==> src/rtl/multicycle_ctrl.sv <==
// Multi-cycle sequencing controller: steps one instruction through fetch/decode/execute/memory/writeback,
// handles variable-latency memory with a timeout trap, and counts retired instructions.
module multicycle_ctrl #(
   parameter int CNT_W      = 32,
   parameter int WAIT_LIMIT = 15
) (
   input  logic             CLK,
   input  logic             RST,
   input  logic [6:0]       Opcode,
   input  logic             Zero,
   input  logic             MemReady,
   output logic             MemReq,
   output logic             MemRW,
   output logic             AdrSrc,
   output logic             IRWrite,
   output logic             PCEn,
   output logic             RegWrite,
   output logic [1:0]       ALUSrcA,
   output logic [1:0]       ALUSrcB,
   output logic [1:0]       ALUOp,
   output logic [1:0]       ResultSrc,
   output logic             InstrDone,
   output logic [CNT_W-1:0] Instret,
   output logic             Trap,
   output logic [1:0]       TrapCause,
   output logic [3:0]       State
);

   localparam int WCNT_W = $clog2(WAIT_LIMIT + 1);

   localparam logic [6:0] OP_LOAD  = 7'b0000011;
   localparam logic [6:0] OP_STORE = 7'b0100011;
   localparam logic [6:0] OP_RTYPE = 7'b0110011;
   localparam logic [6:0] OP_ITYPE = 7'b0010011;
   localparam logic [6:0] OP_BEQ   = 7'b1100011;
   localparam logic [6:0] OP_JAL   = 7'b1101111;

   localparam logic [1:0] CAUSE_ILLEGAL = 2'b01;
   localparam logic [1:0] CAUSE_TIMEOUT = 2'b10;

   typedef enum logic [3:0] {
      IDLE     = 4'd0,
      FETCH    = 4'd1,
      DECODE   = 4'd2,
      MEMADR   = 4'd3,
      MEMREAD  = 4'd4,
      MEMWB    = 4'd5,
      MEMWRITE = 4'd6,
      EXECR    = 4'd7,
      EXECI    = 4'd8,
      ALUWB    = 4'd9,
      BEQ      = 4'd10,
      JAL      = 4'd11,
      TRAP     = 4'd15
   } state_t;

   typedef struct packed {
      logic       mem_req;
      logic       mem_rw;
      logic       adr_src;
      logic       reg_write;
      logic [1:0] src_a;
      logic [1:0] src_b;
      logic [1:0] alu_op;
      logic [1:0] result_src;
      logic       done;
      logic       branch;
      logic       pc_upd;
      logic       trap;
   } ctl_t;

   state_t              state;
   state_t              nxt;
   ctl_t                ctl_q;
   logic [WCNT_W-1:0]   wcnt;
   logic [1:0]          cause_q;
   logic [1:0]          cause_nxt;
   logic                timeout;
   logic [CNT_W-1:0]    instret_q;

   // Moore output decode; registered from the next state so outputs change with the state.
   function automatic ctl_t decode(input state_t s);
      ctl_t c;
      c = '0;
      case (s)
         FETCH:    begin c.mem_req = 1'b1; c.src_b = 2'b10; c.result_src = 2'b10; end
         DECODE:   begin c.src_a = 2'b01; c.src_b = 2'b01; end
         MEMADR:   begin c.src_a = 2'b10; c.src_b = 2'b01; end
         MEMREAD:  begin c.mem_req = 1'b1; c.adr_src = 1'b1; end
         MEMWB:    begin c.result_src = 2'b01; c.reg_write = 1'b1; c.done = 1'b1; end
         MEMWRITE: begin c.mem_req = 1'b1; c.mem_rw = 1'b1; c.adr_src = 1'b1; end
         EXECR:    begin c.src_a = 2'b10; c.alu_op = 2'b10; end
         EXECI:    begin c.src_a = 2'b10; c.src_b = 2'b01; c.alu_op = 2'b10; end
         ALUWB:    begin c.reg_write = 1'b1; c.done = 1'b1; end
         BEQ:      begin c.src_a = 2'b10; c.alu_op = 2'b01; c.branch = 1'b1; c.done = 1'b1; end
         JAL:      begin c.src_a = 2'b01; c.src_b = 2'b10; c.pc_upd = 1'b1; end
         TRAP:     c.trap = 1'b1;
         default:  c = '0;
      endcase
      return c;
   endfunction

   // A request may stall WAIT_LIMIT cycles; a further stalled cycle traps, unless MemReady arrives in it.
   assign timeout = ctl_q.mem_req && !MemReady && (wcnt == WCNT_W'(WAIT_LIMIT));

   always_comb begin
      nxt       = state;
      cause_nxt = cause_q;
      case (state)
         IDLE:     nxt = FETCH;
         FETCH:    if (MemReady) nxt = DECODE;
         DECODE: begin
            case (Opcode)
               OP_LOAD, OP_STORE: nxt = MEMADR;
               OP_RTYPE:          nxt = EXECR;
               OP_ITYPE:          nxt = EXECI;
               OP_BEQ:            nxt = BEQ;
               OP_JAL:            nxt = JAL;
               default: begin
                  nxt       = TRAP;
                  cause_nxt = CAUSE_ILLEGAL;
               end
            endcase
         end
         MEMADR:   nxt = Opcode[5] ? MEMWRITE : MEMREAD;
         MEMREAD:  if (MemReady) nxt = MEMWB;
         MEMWB:    nxt = FETCH;
         MEMWRITE: if (MemReady) nxt = FETCH;
         EXECR:    nxt = ALUWB;
         EXECI:    nxt = ALUWB;
         ALUWB:    nxt = FETCH;
         BEQ:      nxt = FETCH;
         JAL:      nxt = ALUWB;
         TRAP:     nxt = TRAP;
         default:  nxt = IDLE;
      endcase
      if (timeout) begin
         nxt       = TRAP;
         cause_nxt = CAUSE_TIMEOUT;
      end
   end

   always_ff @(posedge CLK) begin
      if (!RST) begin
         state     <= IDLE;
         ctl_q     <= '0;
         wcnt      <= '0;
         cause_q   <= 2'b00;
         instret_q <= '0;
      end else begin
         state <= nxt;
         ctl_q <= decode(nxt);
         if (MemReady || (nxt != state))
            wcnt <= '0;
         else if (ctl_q.mem_req)
            wcnt <= wcnt + WCNT_W'(1);
         if ((nxt == TRAP) && (state != TRAP))
            cause_q <= cause_nxt;
         if (InstrDone)
            instret_q <= instret_q + CNT_W'(1);
      end
   end

   assign MemReq    = ctl_q.mem_req;
   assign MemRW     = ctl_q.mem_rw;
   assign AdrSrc    = ctl_q.adr_src;
   assign RegWrite  = ctl_q.reg_write;
   assign ALUSrcA   = ctl_q.src_a;
   assign ALUSrcB   = ctl_q.src_b;
   assign ALUOp     = ctl_q.alu_op;
   assign ResultSrc = ctl_q.result_src;
   assign Trap      = ctl_q.trap;
   assign TrapCause = cause_q;
   assign State     = state;
   assign Instret   = instret_q;

   // Handshake-dependent strobes: fetch completion and store completion act in the ready cycle.
   assign IRWrite   = (state == FETCH) && MemReady;
   assign PCEn      = ((state == FETCH) && MemReady) || ctl_q.pc_upd || (ctl_q.branch && Zero);
   assign InstrDone = ctl_q.done || ((state == MEMWRITE) && MemReady);

endmodule

==> config.mk <==
export PLATFORM = ihp-sg13g2
export DESIGN_NAME = multicycle_ctrl
export DESIGN_NICKNAME = d
export VERILOG_FILES = /design/src/rtl/multicycle_ctrl.sv
export SDC_FILE = /design/constraint.sdc
export NUM_CORES = 1
export LEC_CHECK = 0
export ABC_AREA = 1
export BUFFER_PORTS_ARGS = -buffer_cell sg13g2_buf_2
export CAP_MARGIN = 20
export CORE_MARGIN = 22
export CORE_UTILIZATION = 40
export CTS_CLUSTER_DIAMETER = 200
export CTS_CLUSTER_SIZE = 5
export DETAILED_ROUTE_END_ITERATION = 12
export GPL_TIMING_DRIVEN = 0
export RECOVER_POWER = 50
export SETUP_SLACK_MARGIN = 0.05
export SLEW_MARGIN = 15
export SYNTH_ARGS = -nofsm -noshare
export SYNTH_HDL_FRONTEND = slang
export SYNTH_SLANG_ARGS = --single-unit
==> constraint.sdc <==
create_clock -name CLK -period 3.33 [get_ports CLK]
set_clock_uncertainty 0.2 [all_clocks]
set_input_delay 0.4995 -clock CLK [delete_from_list [all_inputs] [get_ports CLK]]
set_output_delay 0.4995 -clock CLK [all_outputs]
set_load 0.005 [all_outputs]
Word level (Yosys, flattened, before mapping)
Cells that the tools add are included.
{ "classes": {"add_sub_neg": 2, "eq_ne": 34, "muxes": 22, "bitwise": 1, "reduce_logical": 28} }
{ "op_table": {"columns": ["op", "n"], "rows": [
  ["4-bit == test (second input constant)", 11],
  ["32-bit by 1-bit adder with 32-bit output (second input constant)", 1],
  ["4-bit by 3-bit == test with 1-bit output (second input constant)", 8],
  ["4-bit one-hot mux with 8 select lines", 1],
  ["4-bit one-hot mux with 5 select lines", 1],
  ["4-bit by 2-bit == test with 1-bit output (second input constant)", 4],
  ["4-bit 2-to-1 mux", 4],
  ["2-bit one-hot mux with 2 select lines", 4],
  ["7-bit by 6-bit == test with 1-bit output (second input constant)", 2],
  ["7-bit == test (second input constant)", 2],
  ["2-bit OR reduction", 7],
  ["3-bit OR reduction", 4],
  ["4-bit by 1-bit == test with 1-bit output (second input constant)", 2],
  ["1-bit 2-to-1 mux", 8],
  ["2-bit 2-to-1 mux", 4],
  ["4-bit OR reduction", 2],
  ["7-bit by 2-bit == test with 1-bit output (second input constant)", 1],
  ["7-bit by 5-bit == test with 1-bit output (second input constant)", 1],
  ["1-bit logical AND", 6],
  ["6-bit OR reduction", 1],
  ["4-bit by 1-bit adder with 4-bit output (second input constant)", 1],
  ["4-bit logical NOT", 1],
  ["1-bit logical OR", 4],
  ["4-bit inequality test", 1],
  ["other kinds (6)", 6]
]} }
{ "totals": {"ff_bits": 58, "wordCells": 103} }

Longest topological paths before layout
Gate-level depths: netlist of run 1.
{ "logic_depth": {"depth_word": 8, "ltp_mapped": 15, "ltp_nobuf": 15} }

Worst setup path after synthesis of run 1
No wires, ideal clock.
{ "synth_path": {"path_type": "in2reg", "from": "input MemReady", "to": "register instret_q[10], in the netlist Instret[10]", "setup_ns": 0.129, "arrival_time_ns": 1.482, "t_required_ns": 3.001, "setup_slack_ns": 1.518, "cell_stages": 11, "path_buffers": 0, "path_cell_list": "inv_1 > nor3_2 > nor2b_2 > nor3_2 > nand2_1 > nor2b_1 > nand2_2 > nor4_2 > nor2b_1 > nor2_1 > nor3_1"} }
{ "synth_between": {"elab_chain_cells": 2} }
{ "synth_rtl": {"columns": ["element", "line_no", "text"], "rows": [
  ["start: declaration", "11", "input logic MemReady,"],
  ["1-bit logical AND", "180", "assign InstrDone = ctl_q.done || ((state == MEMWRITE) && MemReady);"],
  ["1-bit logical OR", "180", null],
  ["end signal: assignment", "160", "instret_q <= instret_q + CNT_W'(1);"],
  ["end: declaration", "79", "logic [CNT_W-1:0] instret_q;"]
]} }
No other way between the ends.
A chain may end at the register's enable or synchronous reset.

Worst setup path after layout of run 1
{ "layout_path": {"from": "register state[2], in the netlist State[2]", "to": "output PCEn"} }
{ "layout_between": {"elab_chain_cells": 4} }
{ "layout_rtl": {"columns": ["element", "line_no", "text"], "rows": [
  ["start: declaration", "72", "state_t state;"],
  ["start signal: assignment", "151", "state <= nxt;"],
  ["4-bit by 1-bit == test with 1-bit output", "179", "assign PCEn = ((state == FETCH) && MemReady) || ctl_q.pc_upd || (ctl_q.branch && Zero);"],
  ["1-bit logical AND", "179", null],
  ["1-bit logical OR (2 in a row)", "179", null],
  ["end: declaration", "16", "output logic PCEn,"]
]} }
No other way between the ends.

==> results of run 1 <==
[layer usage]
layer,up-vias,GRT usage (%),part of all wire [%]
Metal4,0,0.0533,1.9
Metal1,1436,-,-
Metal3,31,8.78,43
Metal5,-,0,0
Metal2,1076,15.6,55
[registers in the layout (all words and copies together), names as in the netlist, 2 cells and up]
signal,flops
ResultSrc,2
wcnt,4
TrapCause,2
ALUSrcA,2
Instret,32
ALUSrcB,2
ctl_q,3
State,4
ALUOp,2
[cells by family (layout without fill, tap and decap cells)]
logic type / count (synthesis) / after routing / share of synthesized area (%)
AO/OA/AOI/OAI: 28 / 28 / 4.76
other: 1 / 58 / 0.135
AND/OR/NAND/NOR: 199 / 199 / 33.3
XOR/XNOR: 5 / 5 / 1.35
buffers and inverters: 68 / 159 / 7.57
flip-flops: 58 / 58 / 52.9
[worst min-delay path by stage]
stage / cells past startpoint / endpoint / slack [ps] / startpoint
2_1_floorplan: 2 / TrapCause[0] / 70 / TrapCause[0]
3_3_place_gp: 2 / TrapCause[0] / 80 / TrapCause[0]
3_5_place_dp: 2 / TrapCause[0] / 80 / TrapCause[0]
4_1_cts: 2 / TrapCause[0] / 90 / TrapCause[0]
5_1_grt: 2 / TrapCause[0] / 110 / TrapCause[0]
6_report: 2 / TrapCause[0] / 90 / TrapCause[0]
[final cells by class]
| class | count | area, sq um |
|---|---|---|
| Buffer | 12 | 88.9 |
| Clock buffer | 17 | 392 |
| Clock inverter | 6 | 32.7 |
| Fill cell | 832 | 6420 |
| Inverter | 56 | 312 |
| Multi-Input combinational cell | 232 | 2090 |
| Sequential cell | 58 | 2840 |
| Tie cell | 58 | 421 |
| Timing Repair Buffer | 68 | 521 |
[Yosys cell counts, drive strengths merged]
master | number | area, sq um
nor2 | 60 | 457
dfrbpq | 58 | 2840
inv | 56 | 318
nand2 | 47 | 356
nor3 | 42 | 454
a21oi | 18 | 163
nand3 | 13 | 118
nand4 | 13 | 142
buf | 12 | 88.9
nor2b | 9 | 85.3
o21ai | 9 | 81.6
nor4 | 7 | 98.0
xnor2 | 4 | 58.1
and2 | 3 | 27.2
nand2b | 3 | 27.2
a22oi | 1 | 10.8
nand3b | 1 | 12.7
or2 | 1 | 9.07
tiehi | 1 | 7.26
xor2 | 1 | 14.5
[placed cells by master, fill, tap and decap left out, types with 5 or more instances in the layout]
cell	Yosys	final
buf_2	1	16
buf_8	0	16
inv_1	51	58
buf_1	11	64
nor2b_1	8	8
nor3_1	32	34
nor4_1	5	5
dfrbpq_1	58	58
o21ai_1	9	9
nor3_2	10	8
nand4_1	13	13
nor2_2	6	6
a21oi_1	18	18
nand3_1	13	13
nand2_1	43	45
tiehi	1	58
nor2_1	54	54
[power breakdown]
group	internal [mW]	switching, mW	total (mW)
logic	0.121	0.233	0.354
clock network	0.367	0.207	0.574
registers	1.04	0.0319	1.07
total	1.52	0.472	2.00
[per-stage QoR]
step | cells | util (%) | hold slack (ps)
after floorplan | 416 | - | 72.1
after global placement | 480 | 48.5 | 82.2
after detailed placement | 484 | 48.7 | 84.1
after CTS | 507 | 52.0 | 93.9
after global routing | 507 | 51.1 | 110
final | 507 | 51.1 | 91.2
[critical path, delay by kind of cell (launching register included)]
| kind | cells | cell delay [ps] |
|---|---|---|
| and+or+nand+nor | 3 | 600 |
| DFF | 1 | 240 |
| buffers and inverters | 3 | 400 |
==> results by group, run 1 <==
Outcome
  • Status: finished with violations
  • Failing checks: max-fanout violations

Setup path
  • Worst-path cell chain: inv_1 -> nand2_1 -> nor4_1 -> inv_1 -> nand2_1 -> buf_2
  • Crit. End Element: output port
  • RR Endpoint: wcnt[3]
  • Arrival @ worst endpoint: between 1500 and 2000 ps
  • Last element of the critical path: PCEn
  • R2R depth: 9
  • Setup crit start kind: flop
  • Crit path largest cell delay: 420 ps
  • Critical R2R Launch: State[2]
  • Critical path class: flop to output port
  • WP data required: around 2600 ps
  • Crit path max fanout: 6
  • Slowest CP cell: nor4_1
  • FF-to-FF setup slack: ~1200 ps
  • CP Launch Point: State[2]

Global route
  • GRT Util Overall: under 10%
  • Largest net degree at the start of global routing: 17
  • Vias in the first global route: ~2700
  • First-pass GRT wire length: approximately 17000 um
  • Overflow after GRT: 0
  • Initial antenna violation count: 0

CTS
  • Worst-Skew Late Latency: 330 ps
  • H-tree depth: 4
  • CTS root buf: buf_4
  • Postcts setup bufs: 0
  • Clk slew on worst S/H paths: roughly 30 ps
  • CTS buffer count: 17
  • CTS tree: done
  • Post-cts repair resize count: 0
  • Cts hold-fix bufs: 0
  • Max Root-Sink Buffers: 2
  • Clk sink count: 58

Layout
  • N_diodes: 0
  • Fraction of layout cells with a size suffix above 1: between 10% and 20%
  • Layout area overhead: 24.8%
  • Fin nets: a little over 500
  • Fin area: about 0.0067 sq mm

Place
  • Placed cell areas: approximately 0.0064 sq mm
  • GPL Wtd Cong: between 0.5 and 0.6
  • Detailed placement HPWL: 8590 um
  • Port bufs: 64
  • Pre-CTS WS: about 930 ps

Timing
  • Final Hold Viols: 0
  • RSZ-0062 raised after global routing: no
  • Worst-Margin Slew: ~500 ps
  • Relative max-transition margin: around four fifths
  • Pins over their fanout limit: 1
  • Setup-failing EPs final: 0
  • Slew Viols, Final: 0
  • Final critical-path required period: between 2000 and 2500 ps
  • Fmax: around 440 MHz
  • Final worst setup slack: around 1100 ps
  • Fin crit share: between 60% and 70%
  • Setup TNS: 0 ps

Routing
  • WL per Instance: 21.1 um
  • DRC Markers: 0
  • Pre-antenna DRT Iters: 4
  • Routed wl Metal3: between 4000 and 5000 um
  • Final ANT Viol Nets: 0
  • Via count: roughly 2500
  • Wl on Metal2: a little under 6000 um
  • Metal4 WL: 200 um
  • DR iter-0 viols: roughly 160
  • Total Wirelength: roughly 11000 um
  • Vias per cell: 5.02

Pwr
  • Tot Pwr: between 1.5 and 2 mW
  • Leakage: 415 nW
  • Max VDD drop: 4.94 mV
  • Power Density: slightly below 300 mW/mm^2

Logic synthesis
  • Synth warn: 1
  • Netlist cell types: 28
  • Syn Std Cell Area: between 0.005 and 0.006 sq mm
  • Sequential area share after synthesis: 52.9%
  • Number of synthesized register bits: 58
  • Mean post-synth cell area: roughly 15 sq um
  • Syn Inst Count: about 360

Die
  • Chip height: approximately 160 um
  • DIE AREA: around 0.026 sq mm
  • Chip width: 160 um
  • FP Rows: 30
  • CORE AREA: approximately 0.013 sq mm
  • Starting density of the core: between 40 and 50%
  • Tapcells: 0
  • Io pins: 65

Job
  • Max-cap violations: 0

Min path
  • Hold WC Path Type: flop to flop
(Power assumes the default switching activity.)
==> inputs of run 2 (changes only) <==
Settings changed: ABC_AREA 1 to 0.
Clock period 3.33 ns to 2.3 ns, I/O delays scaled along.
==> run 2 against run 1 <==
The run still ends with max-fanout violations unresolved. Utilization increased by 1.2 points. Sequential power up 39%. Sequential share of layout area is 1.5 points lower. First-iteration DRC count rose by 15%. Critical path depth is 4 higher. Wire length up 0.93%. Register-to-register slack worse by 940 ps. Worst setup slack lost 810 ps. Final cell count decreased by 2.6%. Combinational power up 25%. Largest cell class unchanged. Highest routed layer unchanged.
==> results by group, run 2 <==
Logic synthesis
  • Sequential area share after synthesis: 51.4% (-1.5 points)
  • Most common library cells after synthesis: dfrbpq_1 (58), nor2_1 (45), nand2_1 (25), buf_1 (21)
  • Syn Inst Count: 337 (-6.1%)
  • Share of the synthesized area in the top cell type: 51.4% (-1.5 points)
  • Area leader, netlist: dfrbpq_1
  • Top FF cell, synth: dfrbpq_1
  • Synth warn: 1 (unchanged)
  • Largest cells by area after synthesis: dfrbpq_1 (51%), nor2_1 (5.9%), xor2_1 (5.3%)
  • Number of synthesized register bits: 58 (unchanged)
  • Most frequent cell after synthesis: dfrbpq_1
  • Netlist cell types: 30 (+7.1%)
  • Mean post-synth cell area: 16.4 sq um (+9.6%)
  • Syn Std Cell Area: 0.00552 sq mm (+2.9%)

Place
  • GPL Wtd Cong: 0.508 (-1.1%)
  • Detailed placement HPWL: 8580 um (-0.16%)
  • Port bufs: 63 (-1.6%)
  • Post-Place Cells: 471 (-2.7%)

Timing
  • Fmax: just under 500 MHz
  • Pins over their fanout limit: 1 (unchanged)
  • Setup-failing EPs final: 0 (unchanged)
  • Slew Viols, Final: 0 (unchanged)
  • Relative max-transition margin: 86.0% (+6.2 points)
  • RSZ-0062 raised after global routing: no
  • Setup TNS: 0 ps (unchanged)
  • Worst-Margin Slew: 352 ps (-157 ps)
  • Final critical-path required period: 2050 ps
  • Final Hold Viols: 0 (unchanged)
  • Fin crit share: roughly nine tenths
  • Hold slack: 49.2 ps (-42.0 ps)

Routing
  • Routed wl Metal3: 4550 um (-0.22%)
  • Metal4 WL: 144 um (-28%)
  • Wl on Metal2: 6080 um (+2.8%)
  • DR iter-0 viols: 187 (+15%)
  • Final ANT Viol Nets: 0 (unchanged)
  • Vias per cell: 5.45 (+8.6%)
  • Via count: 2691 (+5.8%)
  • Total Wirelength: 10800 um (+0.93%)
  • WL per Instance: 21.8 um (+3.6%)
  • DRC Markers: 0 (unchanged)
  • Top Layer Used: Metal4
  • Pre-antenna DRT Iters: 4 (unchanged)

Outcome
  • Status: finished with violations
  • Failing checks: max-fanout violations

Setup path
  • Crit. End Element: flop
  • Slowest CP cell: dfrbpq_1
  • RR Endpoint: wcnt[3]
  • Worst-path cell chain: buf_2 -> buf_1 -> inv_1 -> nor4_2 -> a221oi_1 -> buf_1 -> buf_1 -> xnor2_1 -> a221oi_1 -> and4_1
  • Arrival @ worst endpoint: 2050 ps (+480 ps)
  • Crit path largest cell delay: 220 ps (-200 ps)
  • WP data required: 2310 ps (-320 ps)
  • Crit path top cell by count: buf_1
  • R2R depth: 10 (+1)
  • Setup crit start kind: flop
  • FF-to-FF setup slack: 250 ps (-940 ps)
  • Crit path max fanout: 8 (+2)
  • Last element of the critical path: wcnt[3]
  • CP Launch Point: State[1]
  • Critical R2R Launch: State[1]
  • Critical path class: flop to flop

CTS
  • CTS root buf: buf_4
  • Cts hold-fix bufs: 0 (unchanged)
  • Postcts setup bufs: 0 (unchanged)
  • Worst-Skew Late Latency: 330 ps (about the same)
  • CTS buffer count: 17 (unchanged)
  • Clk sink count: 58 (unchanged)
  • CTS tree: done
  • Clk slew on worst S/H paths: 30 ps (about the same)
  • H-tree depth: 4 (unchanged)
  • Max Root-Sink Buffers: 2 (unchanged)
  • Post-cts repair resize count: 0 (unchanged)

Pwr
  • Max VDD drop: 15.3 mV (+210%)
  • Clk pwr share: 29.9% (+1.2 points)
  • Internal power: 2.17 mW (+42%)
  • Sw power: 0.589 mW (+25%)
  • Sw frac: 21.4% (-2.3 points)
  • Gate power share: 16.0% (-1.7 points)
  • Power Density: 397 mW/mm^2 (+33%)
  • Flop pwr share: 54.1% (+0.6 points)
  • Leakage: 423 nW (+2.0%)

Layout
  • Layout area overhead: 25.6%
  • Fin nets: 501 (-2.5%)
  • Fraction of layout cells with a size suffix above 1: 6.88% (-4.2 points)
  • Most frequent cells in the layout: buf_1 (86), dfrbpq_1 (58), tiehi (58)
  • FILL cells: 787 (-5.4%)
  • Commonest non-fill, non-tap cell in the layout: buf_1
  • Max reg flops: 32 (unchanged)
  • Non-filler cells, final: 494 (-2.6%)
  • N_diodes: 0 (unchanged)

Die
  • Chip height: 162 um (+1.0%)
  • FP Rows: 30 (unchanged)
  • DIE AREA: 0.0261 sq mm (+2.1%)
  • Chip width: 162 um (+1.0%)
  • Tapcells: 0 (unchanged)
  • CORE AREA: 0.0133 sq mm (+1.2%)
  • Io pins: 65 (unchanged)
  • Starting density of the core: 41.6% (+0.67 points)

Global route
  • Initial antenna violation count: 0 (unchanged)
  • GRT Util Overall: 5.92% (+0.015 points)
  • First-pass GRT wire length: 17400 um (+2.8%)
  • Largest net degree at the start of global routing: 17 (unchanged)
  • Vias in the first global route: 2720 (+2.1%)
  • Overflow after GRT: 0 (unchanged)

Min path
  • Hold WC Path Type: input port to flop

Job
  • Max-cap violations: 0 (unchanged)
run 2: cell count changes in the layout (fill, tap and decap cells not counted), sizes merged, moves of 7 or more:
cell,delta
and2,+9
and4,+9
buf,+21
inv,-44
nand2,-22
nand2b,+12
nand3,+7
nor2,-14
nor3,-37
or3,+7
xnor2,+8
xor2,+19
run 2: logic make-up (layout without fill, tap and decap cells):
group | after synthesis | after routing | share of synthesized area (%)
and+or+nand+nor | 168 | 168 | 27.8
DFF | 58 | 58 | 51.4
AOI/OAI and AO/OA | 41 | 41 | 7.36
buffers and inverters | 36 | 136 | 4.53
xor gates and xnor gates | 32 | 32 | 8.41
other | 1 | 58 | 0.131
muxes | 1 | 1 | 0.328
run 2: metal layers:
metal	track usage, %	vias to the layer above
Metal5	0	-
Metal4	0	0
Metal3	8.91	40
Metal2	15.6	1209
Metal1	-	1442
run 2: area by class of cell:
type	instances	area, sq um	area share (%)
Buffer	24	185	2.67
Tie cell	58	421	6.07
Clock inverter	6	32.7	0.471
Multi-Input combinational cell	242	2420	34.9
Timing Repair Buffer	77	581	8.37
Clock buffer	17	392	5.65
Inverter	12	65.3	0.941
Sequential cell	58	2840	41.0
run 2: power by group through the flow:
stage          Clock [mW]  Combinational [mW]  Sequential (mW)
2_1_floorplan           0               0.295             1.50
3_3_place_gp            0               0.432             1.50
3_5_place_dp            0               0.454             1.50
4_1_cts             0.843               0.456             1.49
5_1_grt             0.889               0.499             1.50
6_report            0.824               0.442             1.49
run 2: how the worst min path moves through the flow:
stage	start	slack (ps)	to	depth (start not counted)
final	RST	50	MemReq	3
after CTS	RST	30	MemReq	3
after floorplan	TrapCause[0]	70	TrapCause[0]	2
after global routing	RST	40	MemReq	3
after global placement	TrapCause[0]	80	TrapCause[0]	2
after detailed placement	Instret[31]	90	Instret[31]	2
run 2: stage by stage:
step	instance area [sq um]	setup slack, ps	power [mW]	utilization [%]
final	6940	255	2.76	52.2
after global routing	6940	86.6	2.88	52.2
after CTS	7040	256	2.79	53.0
after global placement	6510	287	1.94	49.0
after detailed placement	6610	112	1.96	49.8
after floorplan	5940	655	1.79	-
run 2: worst max-delay path: cells and delay by family, from the launching register on:
family          cells  cell delay, ps
compound gates      2             340
xor+xnor            1             130
buf+inv             5             650
flops               1             220
simple gates        2             380
